## config.mk

```make
export PLATFORM = asap7
export DESIGN_NAME = dq_stream_serializer
export DESIGN_NICKNAME = d
export VERILOG_FILES = /design/src/rtl/dq_stream_serializer.sv
export SDC_FILE = /design/constraint.sdc
export NUM_CORES = 1
export LEC_CHECK = 0
export BUFFER_PORTS_ARGS = -buffer_cell BUFx4_ASAP7_75t_R
export CAP_MARGIN = 20
export CORE_ASPECT_RATIO = 2
export CORE_MARGIN = 1
export CORE_UTILIZATION = 55
export CORNER = TC
export DETAILED_ROUTE_END_ITERATION = 10
export PLACE_DENSITY_LB_ADDON = 0.12
export SKIP_CTS_REPAIR_TIMING = 1
export SYNTH_ARGS = -nofsm -noshare
export SYNTH_HDL_FRONTEND = slang
export SYNTH_SLANG_ARGS = --single-unit
```

## constraint.sdc

```tcl
# times in ps, capacitances in fF
create_clock -name clk -period 430 [get_ports clk]
set_input_delay 129 -clock clk [delete_from_list [all_inputs] [get_ports clk]]
set_output_delay 129 -clock clk [all_outputs]
set_load 1 [all_outputs]
```

## src/rtl/dq_stream_serializer.sv

```systemverilog
// dq_stream_serializer
// Width-down converter for the dequantized QDQ output stream. Each wide input
// beat holds one tile row of LANES_NUM FP words. The row is emitted as
// LANES_NUM/OUT_LANES narrow beats, lowest lanes first. Row and slice position
// are tracked so that the final narrow beat of every MAT_SIZE-row tile carries
// m_last_o, and completed tiles are counted.

module dq_stream_serializer #(
    parameter int LANES_NUM  = 16,
    parameter int FP_DATA_W  = 32,
    parameter int OUT_LANES  = 4,
    parameter int MAT_SIZE   = 16,
    parameter int TILE_CNT_W = 16
) (
    input  logic                            clk,
    input  logic                            rstnn,
    input  logic                            clear_i,
    input  logic                            s_valid_i,
    output logic                            s_ready_o,
    input  logic [LANES_NUM*FP_DATA_W-1:0]  s_data_i,
    output logic                            m_valid_o,
    input  logic                            m_ready_i,
    output logic [OUT_LANES*FP_DATA_W-1:0]  m_data_o,
    output logic                            m_last_o,
    output logic [TILE_CNT_W-1:0]           tile_cnt_o,
    output logic                            busy_o
);

    localparam int R       = LANES_NUM / OUT_LANES;
    localparam int IN_W    = LANES_NUM * FP_DATA_W;
    localparam int OUT_W   = OUT_LANES * FP_DATA_W;
    localparam int SLICE_W = (R > 1) ? $clog2(R) : 1;
    localparam int ROW_W   = (MAT_SIZE > 1) ? $clog2(MAT_SIZE) : 1;

    localparam logic [SLICE_W-1:0] SLICE_LAST = SLICE_W'(R - 1);
    localparam logic [ROW_W-1:0]   ROW_LAST   = ROW_W'(MAT_SIZE - 1);

    // A wide beat must split into a whole number of narrow beats.
    generate
        if ((LANES_NUM % OUT_LANES) != 0) begin : g_bad_ratio
            $error("dq_stream_serializer: LANES_NUM must be a multiple of OUT_LANES");
        end
    endgenerate

    logic                  hold_v;
    logic [IN_W-1:0]       hold_data;
    logic [SLICE_W-1:0]    slice_cnt;
    logic [ROW_W-1:0]      row_cnt;
    logic [TILE_CNT_W-1:0] tile_cnt;
    logic [OUT_W-1:0]      slice_data;

    logic pop;
    logic at_slice_last;
    logic pop_end;
    logic load;
    logic last_beat;

    assign at_slice_last = (slice_cnt == SLICE_LAST);
    assign pop           = hold_v & m_ready_i;
    assign pop_end       = pop & at_slice_last;
    // Ready also opens while the last slice is leaving, so rows follow back-to-back.
    assign s_ready_o     = ~clear_i & (~hold_v | pop_end);
    assign load          = s_valid_i & s_ready_o;
    assign last_beat     = hold_v & at_slice_last & (row_cnt == ROW_LAST);

    assign m_valid_o  = hold_v;
    assign m_data_o   = slice_data;
    assign m_last_o   = last_beat;
    assign tile_cnt_o = tile_cnt;
    assign busy_o     = hold_v | (row_cnt != '0);

    // Select the slice of the held row that is currently on offer.
    always_comb begin
        slice_data = '0;
        for (int j = 0; j < R; j++) begin
            if (slice_cnt == SLICE_W'(j)) begin
                slice_data = hold_data[j*OUT_W +: OUT_W];
            end
        end
    end

    // Held row register plus slice/row/tile position; clear beats everything.
    always_ff @(posedge clk or negedge rstnn) begin
        if (!rstnn) begin
            hold_v    <= 1'b0;
            hold_data <= '0;
            slice_cnt <= '0;
            row_cnt   <= '0;
            tile_cnt  <= '0;
        end else if (clear_i) begin
            hold_v    <= 1'b0;
            slice_cnt <= '0;
            row_cnt   <= '0;
            tile_cnt  <= '0;
        end else begin
            if (pop) begin
                if (at_slice_last) begin
                    slice_cnt <= '0;
                    row_cnt   <= (row_cnt == ROW_LAST) ? '0 : row_cnt + ROW_W'(1);
                end else begin
                    slice_cnt <= slice_cnt + SLICE_W'(1);
                end
                if (last_beat) begin
                    tile_cnt <= tile_cnt + TILE_CNT_W'(1);
                end
            end
            if (load) begin
                hold_data <= s_data_i;
                hold_v    <= 1'b1;
                slice_cnt <= '0;
            end else if (pop_end) begin
                hold_v <= 1'b0;
            end
        end
    end

endmodule
```

## asap7_excerpts/config.mk

```make
# Excerpt of asap7/config.mk
# A value set with ?= is a default, which the design's own settings replace.
export DONT_USE_CELLS          = *x1p*_ASAP7* *xp*_ASAP7*
export DONT_USE_CELLS          += SDF* ICG*
export IO_PLACER_H             ?= M4
export IO_PLACER_V             ?= M5
export MIN_ROUTING_LAYER       ?= M2
export MIN_CLK_ROUTING_LAYER   ?= M4
export MAX_ROUTING_LAYER       ?= M7
```

## asap7_excerpts/tech.lef

```lef
# Excerpt of asap7/lef/asap7_tech_1x_201209.lef
LAYER M1
  TYPE ROUTING ;
  DIRECTION VERTICAL ;
  PITCH 0.036 ;
  WIDTH 0.018 ;
END M1
LAYER M2
  TYPE ROUTING ;
  DIRECTION HORIZONTAL ;
  WIDTH 0.018 ;
  PITCH 0.045 0.036 ;
END M2
LAYER M3
  TYPE ROUTING ;
  DIRECTION VERTICAL ;
  PITCH 0.036 ;
  WIDTH 0.018 ;
END M3
LAYER M4
  TYPE ROUTING ;
  DIRECTION HORIZONTAL ;
  PITCH 0.048 ;
  WIDTH 0.024 ;
END M4
LAYER M5
  TYPE ROUTING ;
  DIRECTION VERTICAL ;
  PITCH 0.048 ;
  WIDTH 0.024 ;
END M5
LAYER M6
  TYPE ROUTING ;
  DIRECTION HORIZONTAL ;
  PITCH 0.064 ;
  WIDTH 0.032 ;
END M6
LAYER M7
  TYPE ROUTING ;
  DIRECTION VERTICAL ;
  PITCH 0.064 ;
  WIDTH 0.032 ;
  TYPE ROUTING ;
  DIRECTION VERTICAL ;
END M7
# Excerpt of asap7/lef/asap7sc7p5t_28_R_1x_220121a.lef
SITE asap7sc7p5t
  CLASS CORE ;
  SIZE 0.054 BY 0.270 ;
END asap7sc7p5t
```

## asap7_excerpts/setRC.tcl

```tcl
# Excerpt of asap7/setRC.tcl
# kohm/um and fF/um, for estimates until the routed wires are extracted.
set_layer_rc -layer M2 -resistance 4.62311E-02 -capacitance 1.84542E-01
set_layer_rc -layer M3 -resistance 3.63251E-02 -capacitance 1.53955E-01
set_layer_rc -layer M4 -resistance 2.03083E-02 -capacitance 1.89434E-01
set_layer_rc -layer M5 -resistance 1.93005E-02 -capacitance 1.71593E-01
set_layer_rc -layer M6 -resistance 1.18619E-02 -capacitance 1.76146E-01
set_layer_rc -layer M7 -resistance 1.25311E-02 -capacitance 1.47030E-01
set_wire_rc -signal -resistance 3.23151E-02 -capacitance 1.73323E-01
set_wire_rc -clock -resistance 5.13971E-02 -capacitance 1.44549E-01
```

## asap7_excerpts/cells.lib

```liberty
/* Parts of the Liberty data used for synthesis and timing (excerpt, values as in the source). It
   holds, for a selection of cell families, the type with the most total area after synthesis (run
   1). Some cells of the worst setup path after layout (run 1) are included. Some of that path's
   arcs have their delay table, with only the index points near the path's slews and loads. Of an
   arc's conditions, only those that set its delay on the path are kept. Units and nominal
   conditions, the same in each file, are given once. Other cells, attributes and tables are
   omitted. */
/* asap7/lib/NLDM/asap7sc7p5t_AO_RVT_TT_nldm_211120.lib.gz */
library (asap7sc7p5t_AO_RVT_TT_nldm_211120) {
  delay_model : table_lookup;
  capacitive_load_unit (1,ff);
  leakage_power_unit : "1pW";
  time_unit : "1ps";
  voltage_unit : "1V";
  nom_temperature : 25;
  nom_voltage : 0.7;
  operating_conditions (PVT_0P7V_25C) {
    process : 1;
    temperature : 25;
    voltage : 0.7;
  }
  lu_table_template (delay_template_7x7_x1) {
    variable_1 : input_net_transition;
    variable_2 : total_output_net_capacitance;
  }
  cell (AO21x1_ASAP7_75t_R) {
    area : 0.08748;
    leakage_power () {
      value : 121.333;
    }
    pin (Y) {
      direction : output;
      function : "(A1 * A2) + (B)";
      timing () {
        related_pin : "B";
        timing_sense : positive_unate;
        timing_type : combinational;
        when : "(!A1 * A2)";
        cell_fall (delay_template_7x7_x1) {
          index_1 ("10, 20");
          index_2 ("0.72, 1.44");
          values ( \
            "22.0584, 25.1099", \
            "24.6174, 27.6486" \
          );
        }
      }
    }
    pin (A1) {
      direction : input;
      capacitance : 0.556025;
    }
    pin (A2) {
      direction : input;
      capacitance : 0.57002;
    }
    pin (B) {
      direction : input;
      capacitance : 0.570737;
    }
  }
}
/* asap7/lib/NLDM/asap7sc7p5t_INVBUF_RVT_TT_nldm_220122.lib.gz */
library (asap7sc7p5t_INVBUF_RVT_TT_nldm_211120) {
  lu_table_template (delay_template_7x7_x1) {
    variable_1 : input_net_transition;
    variable_2 : total_output_net_capacitance;
  }
  cell (BUFx12f_ASAP7_75t_R) {
    area : 0.26244;
    pin (Y) {
      direction : output;
      function : "A";
      timing () {
        related_pin : "A";
        timing_sense : positive_unate;
        timing_type : combinational;
        cell_rise (delay_template_7x7_x1) {
          index_1 ("10, 20, 40, 80");
          index_2 ("11.52, 23.04, 46.08");
          values ( \
            "19.547, 24.0485, 32.4115", \
            "22.7676, 27.2723, 35.6106", \
            "27.7024, 32.2982, 40.6709", \
            "34.5034, 39.1339, 47.5545" \
          );
        }
      }
    }
    pin (A) {
      direction : input;
      capacitance : 2.34288;
    }
  }
  cell (BUFx6f_ASAP7_75t_R) {
    area : 0.1458;
    pin (Y) {
      direction : output;
      function : "A";
      timing () {
        related_pin : "A";
        timing_sense : positive_unate;
        timing_type : combinational;
        cell_rise (delay_template_7x7_x1) {
          index_1 ("40, 80");
          index_2 ("11.52, 23.04");
          values ( \
            "31.4782, 39.4574", \
            "38.4662, 46.4557" \
          );
        }
      }
    }
    pin (A) {
      direction : input;
      capacitance : 1.20287;
    }
  }
}
/* asap7/lib/NLDM/asap7sc7p5t_OA_RVT_TT_nldm_211120.lib.gz */
library (asap7sc7p5t_OA_RVT_TT_nldm_211120) {
  lu_table_template (delay_template_7x7_x1) {
    variable_1 : input_net_transition;
    variable_2 : total_output_net_capacitance;
  }
  cell (OA211x2_ASAP7_75t_R) {
    area : 0.11664;
    pin (Y) {
      direction : output;
      function : "(A1 * B * C) + (A2 * B * C)";
      timing () {
        related_pin : "B";
        timing_sense : positive_unate;
        timing_type : combinational;
        when : "(A1 * A2 * C)";
        cell_fall (delay_template_7x7_x1) {
          index_1 ("5, 10, 20");
          index_2 ("1.44, 2.88, 5.76");
          values ( \
            "35.09, 39.0991, 45.5272", \
            "36.8354, 40.8781, 47.2683", \
            "40.1358, 44.159, 50.5925" \
          );
        }
      }
    }
    pin (A1) {
      direction : input;
      capacitance : 0.488092;
    }
    pin (A2) {
      direction : input;
      capacitance : 0.516908;
    }
    pin (B) {
      direction : input;
      capacitance : 0.393812;
    }
    pin (C) {
      direction : input;
      capacitance : 0.404454;
    }
  }
  cell (OAI21x1_ASAP7_75t_R) {
    area : 0.11664;
    leakage_power () {
      value : 140.085;
    }
    pin (Y) {
      direction : output;
      function : "(!A1 * !A2) + (!B)";
    }
    pin (A1) {
      direction : input;
      capacitance : 1.1124;
    }
    pin (A2) {
      direction : input;
      capacitance : 0.952497;
    }
    pin (B) {
      direction : input;
      capacitance : 1.25069;
    }
  }
}
/* asap7/lib/NLDM/asap7sc7p5t_SEQ_RVT_TT_nldm_220123.lib */
library (asap7sc7p5t_SEQ_RVT_TT_nldm_220123) {
  lu_table_template (delay_template_7x7) {
    variable_1 : input_net_transition;
    variable_2 : total_output_net_capacitance;
  }
  cell (DFFASRHQNx1_ASAP7_75t_R) {
    area : 0.37908;
    leakage_power () {
      value : 288.555;
    }
    pin (QN) {
      direction : output;
      function : "IQN";
      timing () {
        related_pin : "CLK";
        timing_sense : non_unate;
        timing_type : rising_edge;
        cell_rise (delay_template_7x7) {
          index_1 ("10, 20");
          index_2 ("2.88, 5.76");
          values ( \
            "66.7304, 80.8384", \
            "70.0939, 84.197" \
          );
        }
      }
    }
    pin (CLK) {
      direction : input;
      capacitance : 0.462899;
    }
    pin (D) {
      direction : input;
      capacitance : 0.561679;
    }
    pin (RESETN) {
      direction : input;
      capacitance : 0.73979;
    }
    pin (SETN) {
      direction : input;
      capacitance : 1.07945;
    }
    ff (IQN,IQNN) {
      clear : "!SETN";
      clocked_on : "CLK";
      next_state : "!D";
      preset : "!RESETN";
    }
  }
}
/* asap7/lib/NLDM/asap7sc7p5t_SIMPLE_RVT_TT_nldm_211120.lib.gz */
library (asap7sc7p5t_SIMPLE_RVT_TT_nldm_211120) {
  lu_table_template (delay_template_7x7_x1) {
    variable_1 : input_net_transition;
    variable_2 : total_output_net_capacitance;
  }
  cell (NAND2x1_ASAP7_75t_R) {
    area : 0.08748;
    pin (Y) {
      direction : output;
      function : "(!A) + (!B)";
      timing () {
        related_pin : "A";
        timing_sense : negative_unate;
        timing_type : combinational;
        cell_fall (delay_template_7x7_x1) {
          index_1 ("80, 160");
          index_2 ("0.72, 1.44");
          values ( \
            "16.2852, 20.5129", \
            "19.0939, 25.0875" \
          );
        }
      }
    }
    pin (A) {
      direction : input;
      capacitance : 0.990183;
    }
    pin (B) {
      direction : input;
      capacitance : 0.990331;
    }
  }
  cell (NOR2x1_ASAP7_75t_R) {
    area : 0.08748;
    leakage_power () {
      value : 82.0628;
    }
    pin (Y) {
      direction : output;
      function : "(!A * !B)";
    }
    pin (A) {
      direction : input;
      capacitance : 1.00136;
    }
    pin (B) {
      direction : input;
      capacitance : 1.01718;
    }
  }
}
```

# Use of the excerpt's cells after synthesis (run 1)
[synth_cells_by_type]
columns = ["lib_cell", "n", "total_area_um2"]
rows = [
  ["DFFASRHQNx1", 535, 202.808],
  ["NOR2x1", 515, 45.052],
  ["AO21x1", 391, 34.205],
  ["OAI21x1", 133, 15.513],
  ["OA211x2", 129, 15.047],
  ["NAND2x1", 133, 11.635],
  ["BUFx6f", 70, 10.206],
  ["BUFx12f", 7, 1.837],
  ["types not in the excerpt (23)", 722, 60.492],
  ["all cells", 2635, 396.795],
]

# Slew, load and delay along the final worst setup path (run 1)
# Extracted parasitics: loads include the wires, and delays are computed at the effective capacitance, not at the whole load.
[layout_launch]
path_kind = "register to output"
launch_clk_at_ps = 98.7
[layout_path_arcs]
columns = ["lib_cell", "pins", "edges", "wire_delay_in_ps", "input_transition_ps", "output_load_fF", "arc_delay_ps"]
rows = [
  ["DFFASRHQNx1", "CLK -> QN", "rise -> rise", 0.0, 18.5, 3.13, 70.8],
  ["BUFx6f", "A -> Y", "rise -> rise", 0.1, 41.9, 15.33, 32.6],
  ["BUFx12f", "A -> Y", "rise -> rise", 5.1, 33.1, 41.47, 26.2],
  ["NAND2x1", "A -> Y", "rise -> fall", 24.8, 84.6, 0.67, 16.1],
  ["OA211x2", "B -> Y", "fall -> fall", 0.1, 16.3, 0.74, 36.9],
  ["AO21x1", "B -> Y", "fall -> fall", 0.1, 13.0, 0.62, 22.4],
  ["BUFx4", "A -> Y", "fall -> fall", 0.0, 11.5, 1.23, 26.3],
]
[layout_path_end]
arrival_time_ps = 360.4
t_required_ps = 301.0
slack_ps = -59.4

==> results of run 1 <==
## layout by cell type, fill, tap and decap left out, drive strengths merged, types with 10 or more instances in the layout
cell       count
AO21         641
AND2          10
NAND2        133
OA211        129
OR3           11
INV          162
AND3          10
NOR2         515
TIEHI        535
OR2          133
DFFASRHQN    535
OAI21        133
BUF          787
## per-layer routing
metal	GRT usage	wire, um	part of all wire
M7	0	4	0.00040
M3	0.265	4700	0.47
M2	0.320	3120	0.31
M6	0	2	0.00020
M4	0.0756	1880	0.19
M5	0.0303	321	0.032
## metrics by stage
step,util,instances,total power [W],setup WS [ps],hold WS (ps)
4_1_cts,0.689,4023,0.00380,-71.7,21.8
5_1_grt,0.697,4042,0.00393,-73.6,21.7
3_3_place_gp,0.674,3976,0.00281,30.9,59.8
6_report,0.697,4042,0.00381,-59.4,26.9
3_5_place_dp,0.674,3976,0.00283,27.4,63.2
2_1_floorplan,-,3169,0.00247,84.7,57.7
## state kept, by name, summed over array words and instances (netlist names)
register and count:
m_valid_o 1, row_cnt 4, hold_data 512, slice_cnt 2, tile_cnt_o 16
## cells in the mapped netlist
cell type	count	area (um^2)
DFFASRHQNx1	535	203
NOR2x1	515	45.1
AO21x1	391	34.2
AO21x2	250	25.5
INVx1	151	6.60
NAND2x1	133	11.6
OAI21x1	133	15.5
OR2x2	133	11.6
OA211x2	129	15.0
BUFx2	89	6.49
BUFx6f	70	10.2
BUFx3	26	2.27
BUFx4f	11	1.28
OR3x1	11	0.962
AND2x2	10	0.875
AND3x1	9	0.787
OR4x1	9	0.919
BUFx12f	7	1.84
XNOR2x1	6	1.05
XNOR2x2	3	0.481
AOI211x1	2	0.350
OA21x2	2	0.204
OR5x1	2	0.233
AND3x2	1	0.102
AND4x2	1	0.117
AND5x1	1	0.117
AOI21x1	1	0.117
BUFx4	1	0.102
INVx3	1	0.0729
TIEHIx1	1	0.0437
XOR2x2	1	0.160
## how the worst min path moves through the flow
stage,to,slack [ps],start
after floorplan,row_cnt[3]$_DFFE_PN0P_,58,row_cnt[3]$_DFFE_PN0P_
after global placement,row_cnt[3]$_DFFE_PN0P_,60,row_cnt[3]$_DFFE_PN0P_
after global routing,hold_data[61]$_DFFE_PN0P_,22,rstnn
final,hold_data[61]$_DFFE_PN0P_,27,rstnn
after detailed placement,row_cnt[3]$_DFFE_PN0P_,63,row_cnt[3]$_DFFE_PN0P_
after CTS,hold_data[61]$_DFFE_PN0P_,22,rstnn
## logic make-up after synthesis
family,count (synthesis),synth area share
other cells,1,0.000110
xor+xnor,10,0.00426
simple gates,825,0.183
flops,535,0.511
compound gates,908,0.229
buf+inv,356,0.0728
## power by group through the flow
stage,clock [W],sequential (W),combinational (W)
6_report,0.000989,0.00172,0.00111
3_3_place_gp,0,0.00174,0.00107
4_1_cts,0.000998,0.00172,0.00109
5_1_grt,0.00104,0.00173,0.00116
3_5_place_dp,0,0.00174,0.00108
2_1_floorplan,0,0.00172,0.000753
## layout make-up
class	instances	area share
Tie cell	535	0.0468
Sequential cell	535	0.406
Timing Repair inverter	1	0.000204
Clock inverter	9	0.00146
Inverter	152	0.0137
Tap cell	280	0.0163
Clock buffer	38	0.0199
Multi-Input combinational cell	1743	0.331
Timing Repair Buffer	749	0.164
==> results.yml, run 1 <==
routing:
  drt_iter0_drc: 771
  post_drt_via_cell_ratio: 7.06
  totalWireLength_mm: 10.0
  ant_nets: 0
  drc: 0
  firstDrtPassIters: 4
  vias: 28500
  wire_per_inst_um: 2.48
setup_path:
  path_max_fanout: 45
  worst_path_dominant_cell_family: "buffers and inverters"
  slowest_delay_ps: 71
  r2r-end: "hold_data[315]$_DFFE_PN0P_"
  path_class: "reg2out"
  cp.required_ps: 301
  cp-endpoint: "m_data_o[24]"
  start_kind: "flop"
  reg2reg_slack_ps: 21
  path_buf_inv: 3
  rr_worst_depth: 9
  cp-end-kind: "output pin"
  critPathLaunch: "slice_cnt[0]$_DFFE_PN0P_"
  crit_chain: "BUFx6f > BUFx12f > NAND2x1 > OA211x2 > AO21x1 > BUFx4"
  cp_slowest_cell: "DFFASRHQNx1"
  crit_cells: 6
  r2r-start: "slice_cnt[1]$_DFFE_PN0P_"
  arrival_ps: 360
placement:
  placed_cell_area_um2: 483
  port_buffers: 664
  dp_hpwl_mm: 7.41
  gp_congestion: 0.591
layout:
  nets: 4260
  design_area_um2: 500
  nFillCells: 3727
  synthToLayoutAreaGrowth_pct: 25.9
  register_area_um2: 203
  drive_gt1_frac: 0.356
  multi_input_area_um2: 166
  insertedDiodeCount: 0
synth:
  synth_cells: 2635
  yosysWarnings: 1
  synth_seq_area_share: 0.511
  synth.ff_latch_count: 535
  synth_area_um2: 397
  syn_avg_cell_area_um2: 0.151
  yosys.cell_types.count: 31
global_route:
  grt-ovfl-total: 0
  track_usage: 0.138
  first_global_vias: 26300
  grt_max_degree: 132
  grt_pass1_wl_mm: 14.9
sta:
  drv_slew: 0
  fin_setup_tns_ps: -5993
  slew_headroom: 0.157
  finalClockSkew_ps: 8.23
  fin_ws_ps: -59.4
  tightest_slew_ps: 270
  clock.fmax_mhz: 2040
  final-hold-violation-count: 0
  final.min_clock_period_ps: 489
  min_period_over_period: 1.14
  grt_setup_unrepaired: "yes"
  setup_viol: 130
cts:
  clockBufferDepth: 3
  path_clk_slew_ps: 19
  clock_sinks: 535
  cts_root_buf: "BUFx8"
  numCtsBuffers: 26
  h-tree-depth: 1
  clk_latency_ps: 99
  cts_tree: "built"
power_and_ir_drop:
  ir_drop_uv: 4090
  leakagePower_nw: 371
  intPower_w: 0.00265
  switching_share: 0.305
  clkPwrFrac: 0.259
  comb_power_share: 0.291
  power_density_nw_per_um2: 7640
  p_switching_w: 0.00116
  seqPwrFrac: 0.450
die:
  num_io_pins: 665
  die_h_um: 40.0
  dieArea_um2: 839
  die_width_um: 21.0
  rows: 140
  initial_core_util: 0.554
  core_um2: 716
run_status:
  violations: "setup timing"
  status: "finished with violations"
min_path:
  hold_path.class: "in2async"
job:
  cap_viol_max_count: 0
Power figures use the tool's default switching activity.
==> run 2, diff against run 1 <==
--- a/config.mk
+++ b/config.mk
@@ -9,7 +9,7 @@
 export CAP_MARGIN = 20
 export CORE_ASPECT_RATIO = 2
 export CORE_MARGIN = 1
-export CORE_UTILIZATION = 55
+export CORE_UTILIZATION = 51
 export CORNER = TC
 export DETAILED_ROUTE_END_ITERATION = 10
 export PLACE_DENSITY_LB_ADDON = 0.12
==> constraint.sdc (replaced) <==
# times in ps, capacitances in fF
create_clock -name clk -period 445 [get_ports clk]
set_input_delay 133.5 -clock clk [delete_from_list [all_inputs] [get_ports clk]]
set_output_delay 133.5 -clock clk [all_outputs]
set_load 1 [all_outputs]
==> run 2 against run 1 <==
Effect of this change:
- the flow still finishes with violations (setup timing)
- global-route usage fell by 0.70 points
- worst hold slack got worse by 1.1 ps
- register-to-register slack got worse by 22 ps
- setup slack got worse by 2.8 ps
- highest routed layer unchanged
- total power fell by 2.9%
==> results.yml, run 2 (same netlist as run 1, synthesis figures left out) <==
run_status:
  status: "finished with violations"
  violations: "setup timing"
setup_path:
  start_kind: "flop"
  crit_chain: "BUFx6f > BUFx12f > NAND2x1 > OA211x2 > AO21x1 > BUFx4"
  cp-end-kind: "output pin"
  path_class: "reg2out"
  path_buf_inv: 3
  slowest_delay_ps: 61
  cp.required_ps: 312
  path_max_fanout: 58
  arrival_ps: 374
  worst_path_dominant_cell_family: "buffers and inverters"
  cp_slowest_cell: "DFFASRHQNx1"
power_and_ir_drop:
  ir_drop_uv: 3460
  power_density_nw_per_um2: 7420
  leakagePower_nw: 369
min_path:
  hold_path.class: "in2async"
global_route:
  m3_usage: 0.245
  globalRoutem2Util: 0.308
  grt_max_degree: 110
  first_global_vias: 26500
  track_usage: 0.131
  grt-ovfl-total: 0
  busiest_layer: "M2"
  grt_util_m4: 0.0747
  grt_pass1_wl_mm: 15.2
die:
  dieArea_um2: 900
  die_width_um: 21.7
  die_h_um: 41.4
  initial_core_util: 0.516
  rows: 145
  num_io_pins: 665
  core_um2: 770
cts:
  clockBufferDepth: 3
  numCtsBuffers: 26
  h-tree-depth: 1
  cts_root_buf: "BUFx8"
  clk_latency_ps: 103
  path_clk_slew_ps: 20
  cts_tree: "built"
  clock_sinks: 535
placement:
  dp_hpwl_mm: 7.40
  gp_congestion: 0.578
  place_ws_ps: 36.8
  port_buffers: 664
sta:
  grt_setup_unrepaired: "yes"
  fin_ws_ps: -62.2
  final.min_clock_period_ps: 507
  fin_hold_ws_ps: 25.8
  min_period_over_period: 1.14
  clock.fmax_mhz: 1970
  finalClockSkew_ps: 12.8
  drv_slew: 0
  setup_viol: 133
  slew_headroom: 0.226
  final-hold-violation-count: 0
  tightest_slew_ps: 248
  fin_setup_tns_ps: -5038
routing:
  wl_m2_mm: 3.38
  vias: 28500
  wl_m3_mm: 4.63
  drc: 0
  ant_nets: 0
  drt_iter0_drc: 692
  dr_wl_m4_mm: 1.89
  wire_per_inst_um: 2.53
  post_drt_via_cell_ratio: 7.04
  firstDrtPassIters: 4
  totalWireLength_mm: 10.2
layout:
  synthToLayoutAreaGrowth_pct: 25.8
  drive_gt1_frac: 0.355
  nets: 4259
  final_cell_mix: "646 x BUFx4, 535 x DFFASRHQNx1, 535 x TIEHIx1, 515 x NOR2x1, 391 x AO21x1"
  top_register: "hold_data"
  final_common_cell: "BUFx4"
  insertedDiodeCount: 0
  largest_reg_flops: 512
job:
  cap_viol_max_count: 0
==> run 2: cell count changes in the layout (fill, tap and decap cells not counted), moves of 2 or more <==
cell	before	now
BUFx12f	13	11
BUFx6f	32	22
BUFx4	642	646
BUFx3	21	27
INVx3	7	3
BUFx10	11	16
INVx4	3	6
==> run 2: metal layers <==
| layer | part of all wire | vias to the layer above |
|---|---|---|
| M6 | 0.00039 | 2 |
| M3 | 0.45 | 2373 |
| M4 | 0.18 | 257 |
| M5 | 0.032 | 4 |
| M2 | 0.33 | 15600 |
| M1 | - | 10300 |
| M7 | 0.00020 | - |
==> run 2: final cells by class <==
| type | count | area, um^2 |
|---|---|---|
| well taps | 290 | 8.46 |
| inverters | 152 | 6.87 |
| multi-input cells | 1743 | 165 |
| clock buffers | 41 | 10.4 |
| fillers | 4050 | 270 |
| repair buffers | 747 | 80.8 |
| tie cells | 535 | 23.4 |
| repair inverters | 2 | 0.233 |
| clock inverters | 7 | 0.598 |
| flip-flops and latches | 535 | 203 |
==> run 2: power by group <==
group          internal (W)  switching [W]
registers           0.00146       0.000201
logic              0.000628       0.000440
clock network      0.000493       0.000483
total               0.00258        0.00112
==> run 2: worst paths after layout <==
path,startpoint,to,slack (ps),depth (start not counted)
worst max-delay path,slice_cnt[0]$_DFFE_PN0P_,m_data_o[96],-62,6
worst min-delay path,rstnn,hold_data[63]$_DFFE_PN0P_,26,1
min in group clk,clear_i,tile_cnt_o[1]$_DFFE_PN0P_,50,2
max in group asynchronous,rstnn,hold_data[93]$_DFFE_PN0P_,230,2
worst max register to register,slice_cnt[1]$_DFFE_PN0P_,hold_data[70]$_DFFE_PN0P_,-0.9,8
worst min register to register,row_cnt[3]$_DFFE_PN0P_,row_cnt[3]$_DFFE_PN0P_,63,1
==> run 2: worst reg2reg max path, stage by stage (launching register included) <==
cell and delay, ps:
DFFASRHQNx1 74, BUFx6f 35, INVx4 27, AND4x2 50
OA211x2 44, BUFx6f 29, BUFx10 36, NOR2x1 110
AO21x1 30
==> run 2: per-stage QoR <==
| step | total power, W | utilization | cells | cell area, um^2 |
|---|---|---|---|---|
| 6_report | 0.00370 | 0.649 | 4052 | 499 |
| 5_1_grt | 0.00382 | 0.649 | 4052 | 499 |
| 4_1_cts | 0.00370 | 0.642 | 4034 | 494 |
| 3_5_place_dp | 0.00273 | 0.628 | 3986 | 483 |
| 3_3_place_gp | 0.00271 | 0.628 | 3986 | 483 |
| 2_1_floorplan | 0.00239 | - | 3169 | 420 |
==> run 3, diff against run 2 <==
--- a/config.mk
+++ b/config.mk
@@ -7,9 +7,11 @@
 export LEC_CHECK = 0
 export BUFFER_PORTS_ARGS = -buffer_cell BUFx4_ASAP7_75t_R
 export CAP_MARGIN = 20
+export CELL_PAD_IN_SITES_DETAIL_PLACEMENT = 1
+export CELL_PAD_IN_SITES_GLOBAL_PLACEMENT = 1
 export CORE_ASPECT_RATIO = 2
 export CORE_MARGIN = 1
-export CORE_UTILIZATION = 51
+export CORE_UTILIZATION = 40
 export CORNER = TC
 export DETAILED_ROUTE_END_ITERATION = 10
 export PLACE_DENSITY_LB_ADDON = 0.12
==> run 3 against run 2 <==
Effect of this change:
- final cell count rose by 1.1%
- combinational power about the same
- first-iteration DRC count decreased by 0.72%
- count of clock-buffer cells in the layout shrank 6
- setup slack gained 20 ps
- critical endpoint is now m_data_o[28]
- the run still ends with setup timing unresolved
==> results.yml, run 3 (same netlist as run 1, synthesis figures left out) <==
run_status:
  status: "finished with violations"
  violations: "setup timing"
cts:
  clock_sinks: 535
  cts_tree: "built"
  cts_root_buf: "BUFx16f"
  numCtsBuffers: 27
  h-tree-depth: 1
  clk_latency_ps: 87
  clockBufferDepth: 3
  path_clk_slew_ps: 19
setup_path:
  path_max_fanout: 23
  worst_path_dominant_cell_family: "buffers and inverters"
  cp.required_ps: 312
  path_buf_inv: 3
  start_kind: "flop"
  cp-end-kind: "output pin"
  path_class: "reg2out"
  crit_chain: "BUFx10 > BUFx10 > NAND2x1 > OA211x2 > AO21x1 > BUFx4"
  arrival_ps: 353
  cp_slowest_cell: "DFFASRHQNx1"
  slowest_delay_ps: 68
  cp_common_cell: "BUFx10"
layout:
  nets: 4265
  final_cell_mix: "634 x BUFx4, 535 x DFFASRHQNx1, 535 x TIEHIx1, 515 x NOR2x1, 391 x AO21x1"
  drive_gt1_frac: 0.357
  insertedDiodeCount: 0
  largest_reg_flops: 512
  top_register: "hold_data"
  final_common_cell: "BUFx4"
  fin_cells: 4095
  synthToLayoutAreaGrowth_pct: 27.7
power_and_ir_drop:
  leakagePower_nw: 383
  ir_drop_uv: 3470
  power_density_nw_per_um2: 7740
global_route:
  grt_util_m4: 0.0623
  m3_usage: 0.226
  grt_max_degree: 111
  busiest_layer: "M2"
  track_usage: 0.117
  grt_pass1_wl_mm: 16.6
  globalRoutem2Util: 0.267
  grt-ovfl-total: 0
  first_global_vias: 27700
routing:
  totalWireLength_mm: 11.3
  vias: 28700
  ant_nets: 0
  wl_m3_mm: 5.29
  dr_wl_m4_mm: 1.71
  drt_iter0_drc: 687
  wire_per_inst_um: 2.76
  post_drt_via_cell_ratio: 7.02
  wl_m2_mm: 4.01
  drc: 0
  firstDrtPassIters: 4
sta:
  setup_viol: 130
  drv_slew: 0
  slew_headroom: 0.0478
  final-hold-violation-count: 0
  fin_ws_ps: -42.0
  tightest_slew_ps: 305
  final.min_clock_period_ps: 487
  finalClockSkew_ps: 8.99
  clock.fmax_mhz: 2050
  grt_setup_unrepaired: "yes"
  min_period_over_period: 1.09
  fin_setup_tns_ps: -3731
placement:
  port_buffers: 664
  dp_cells: 4028
  gp_congestion: 0.574
  dp_hpwl_mm: 8.34
die:
  core_um2: 983
  initial_core_util: 0.404
  rows: 164
  die_width_um: 24.3
  die_h_um: 46.5
  dieArea_um2: 1130
  num_io_pins: 665
min_path:
  hold_path.class: "in2async"
job:
  cap_viol_max_count: 0
run 3: cell types whose count changed in the layout (fill, tap and decap cells not counted), moves of 2 or more:
cell and change:
NAND2x2 +2, BUFx12f +4, BUFx2 -3, BUFx10 -5
BUFx4f +9, NAND2x1 -2, INVx5 +2, BUFx4 -12
BUFx8 -3, BUFx6f -3, BUFx16f -18, BUFx3 +3
BUFx24 +30
run 3: worst register-to-register path: cells and delay by family (launching register included):
kind | cells | stage delay [ps]
buffers and inverters | 4 | 130
AOI/OAI and AO/OA | 2 | 69
DFF | 1 | 70
and+or+nand+nor | 2 | 126
run 3: power breakdown:
part / internal [W] / switching (W)
registers: 0.00146 / 0.000203
logic: 0.000639 / 0.000452
clock network: 0.000661 / 0.000510
total: 0.00276 / 0.00116
run 3: metal layers:
layer,vias to the layer above,part of all wire
M1,10300,-
M2,16300,0.35
M3,1827,0.47
M4,240,0.15
M5,2,0.027
M6,0,0
M7,-,0
run 3: stage by stage:
step / hold slack, ps / instance area [um^2] / util / power, W / worst slack [ps]
2_1_floorplan: 57.7 / 420 / - / 0.00239 / 95.2
3_3_place_gp: 61.1 / 486 / 0.494 / 0.00273 / 40.4
3_5_place_dp: 63.8 / 486 / 0.494 / 0.00275 / 38.8
4_1_cts: 43.8 / 500 / 0.509 / 0.00392 / -62.7
5_1_grt: 38.2 / 507 / 0.516 / 0.00405 / -57.0
6_report: 42.3 / 507 / 0.516 / 0.00392 / -42.0
run 3: layout make-up:
class	instances	area (um^2)
timing repair buffer	754	84.4
clock inverter	13	1.41
clock buffer	35	12.8
sequential	535	203
tie	535	23.4
tap	328	9.56
multi-input combinational	1743	166
inverter	152	6.81
fill	6447	476
run 3: worst paths after layout:
check                                          from                    endpoint  slack [ps]  depth (start not counted)
max in group asynchronous                     rstnn   hold_data[70]$_DFFE_PN0P_         178                          2
max reg2reg                slice_cnt[0]$_DFFE_PN0P_  hold_data[226]$_DFFE_PN0P_          44                          8
min                                           rstnn   hold_data[98]$_DFFE_PN0P_          42                          1
max                        slice_cnt[0]$_DFFE_PN0P_                m_data_o[28]         -42                          6
min reg2reg                  row_cnt[3]$_DFFE_PN0P_      row_cnt[3]$_DFFE_PN0P_          64                          1
min in group clk             row_cnt[3]$_DFFE_PN0P_      row_cnt[3]$_DFFE_PN0P_          64                          1
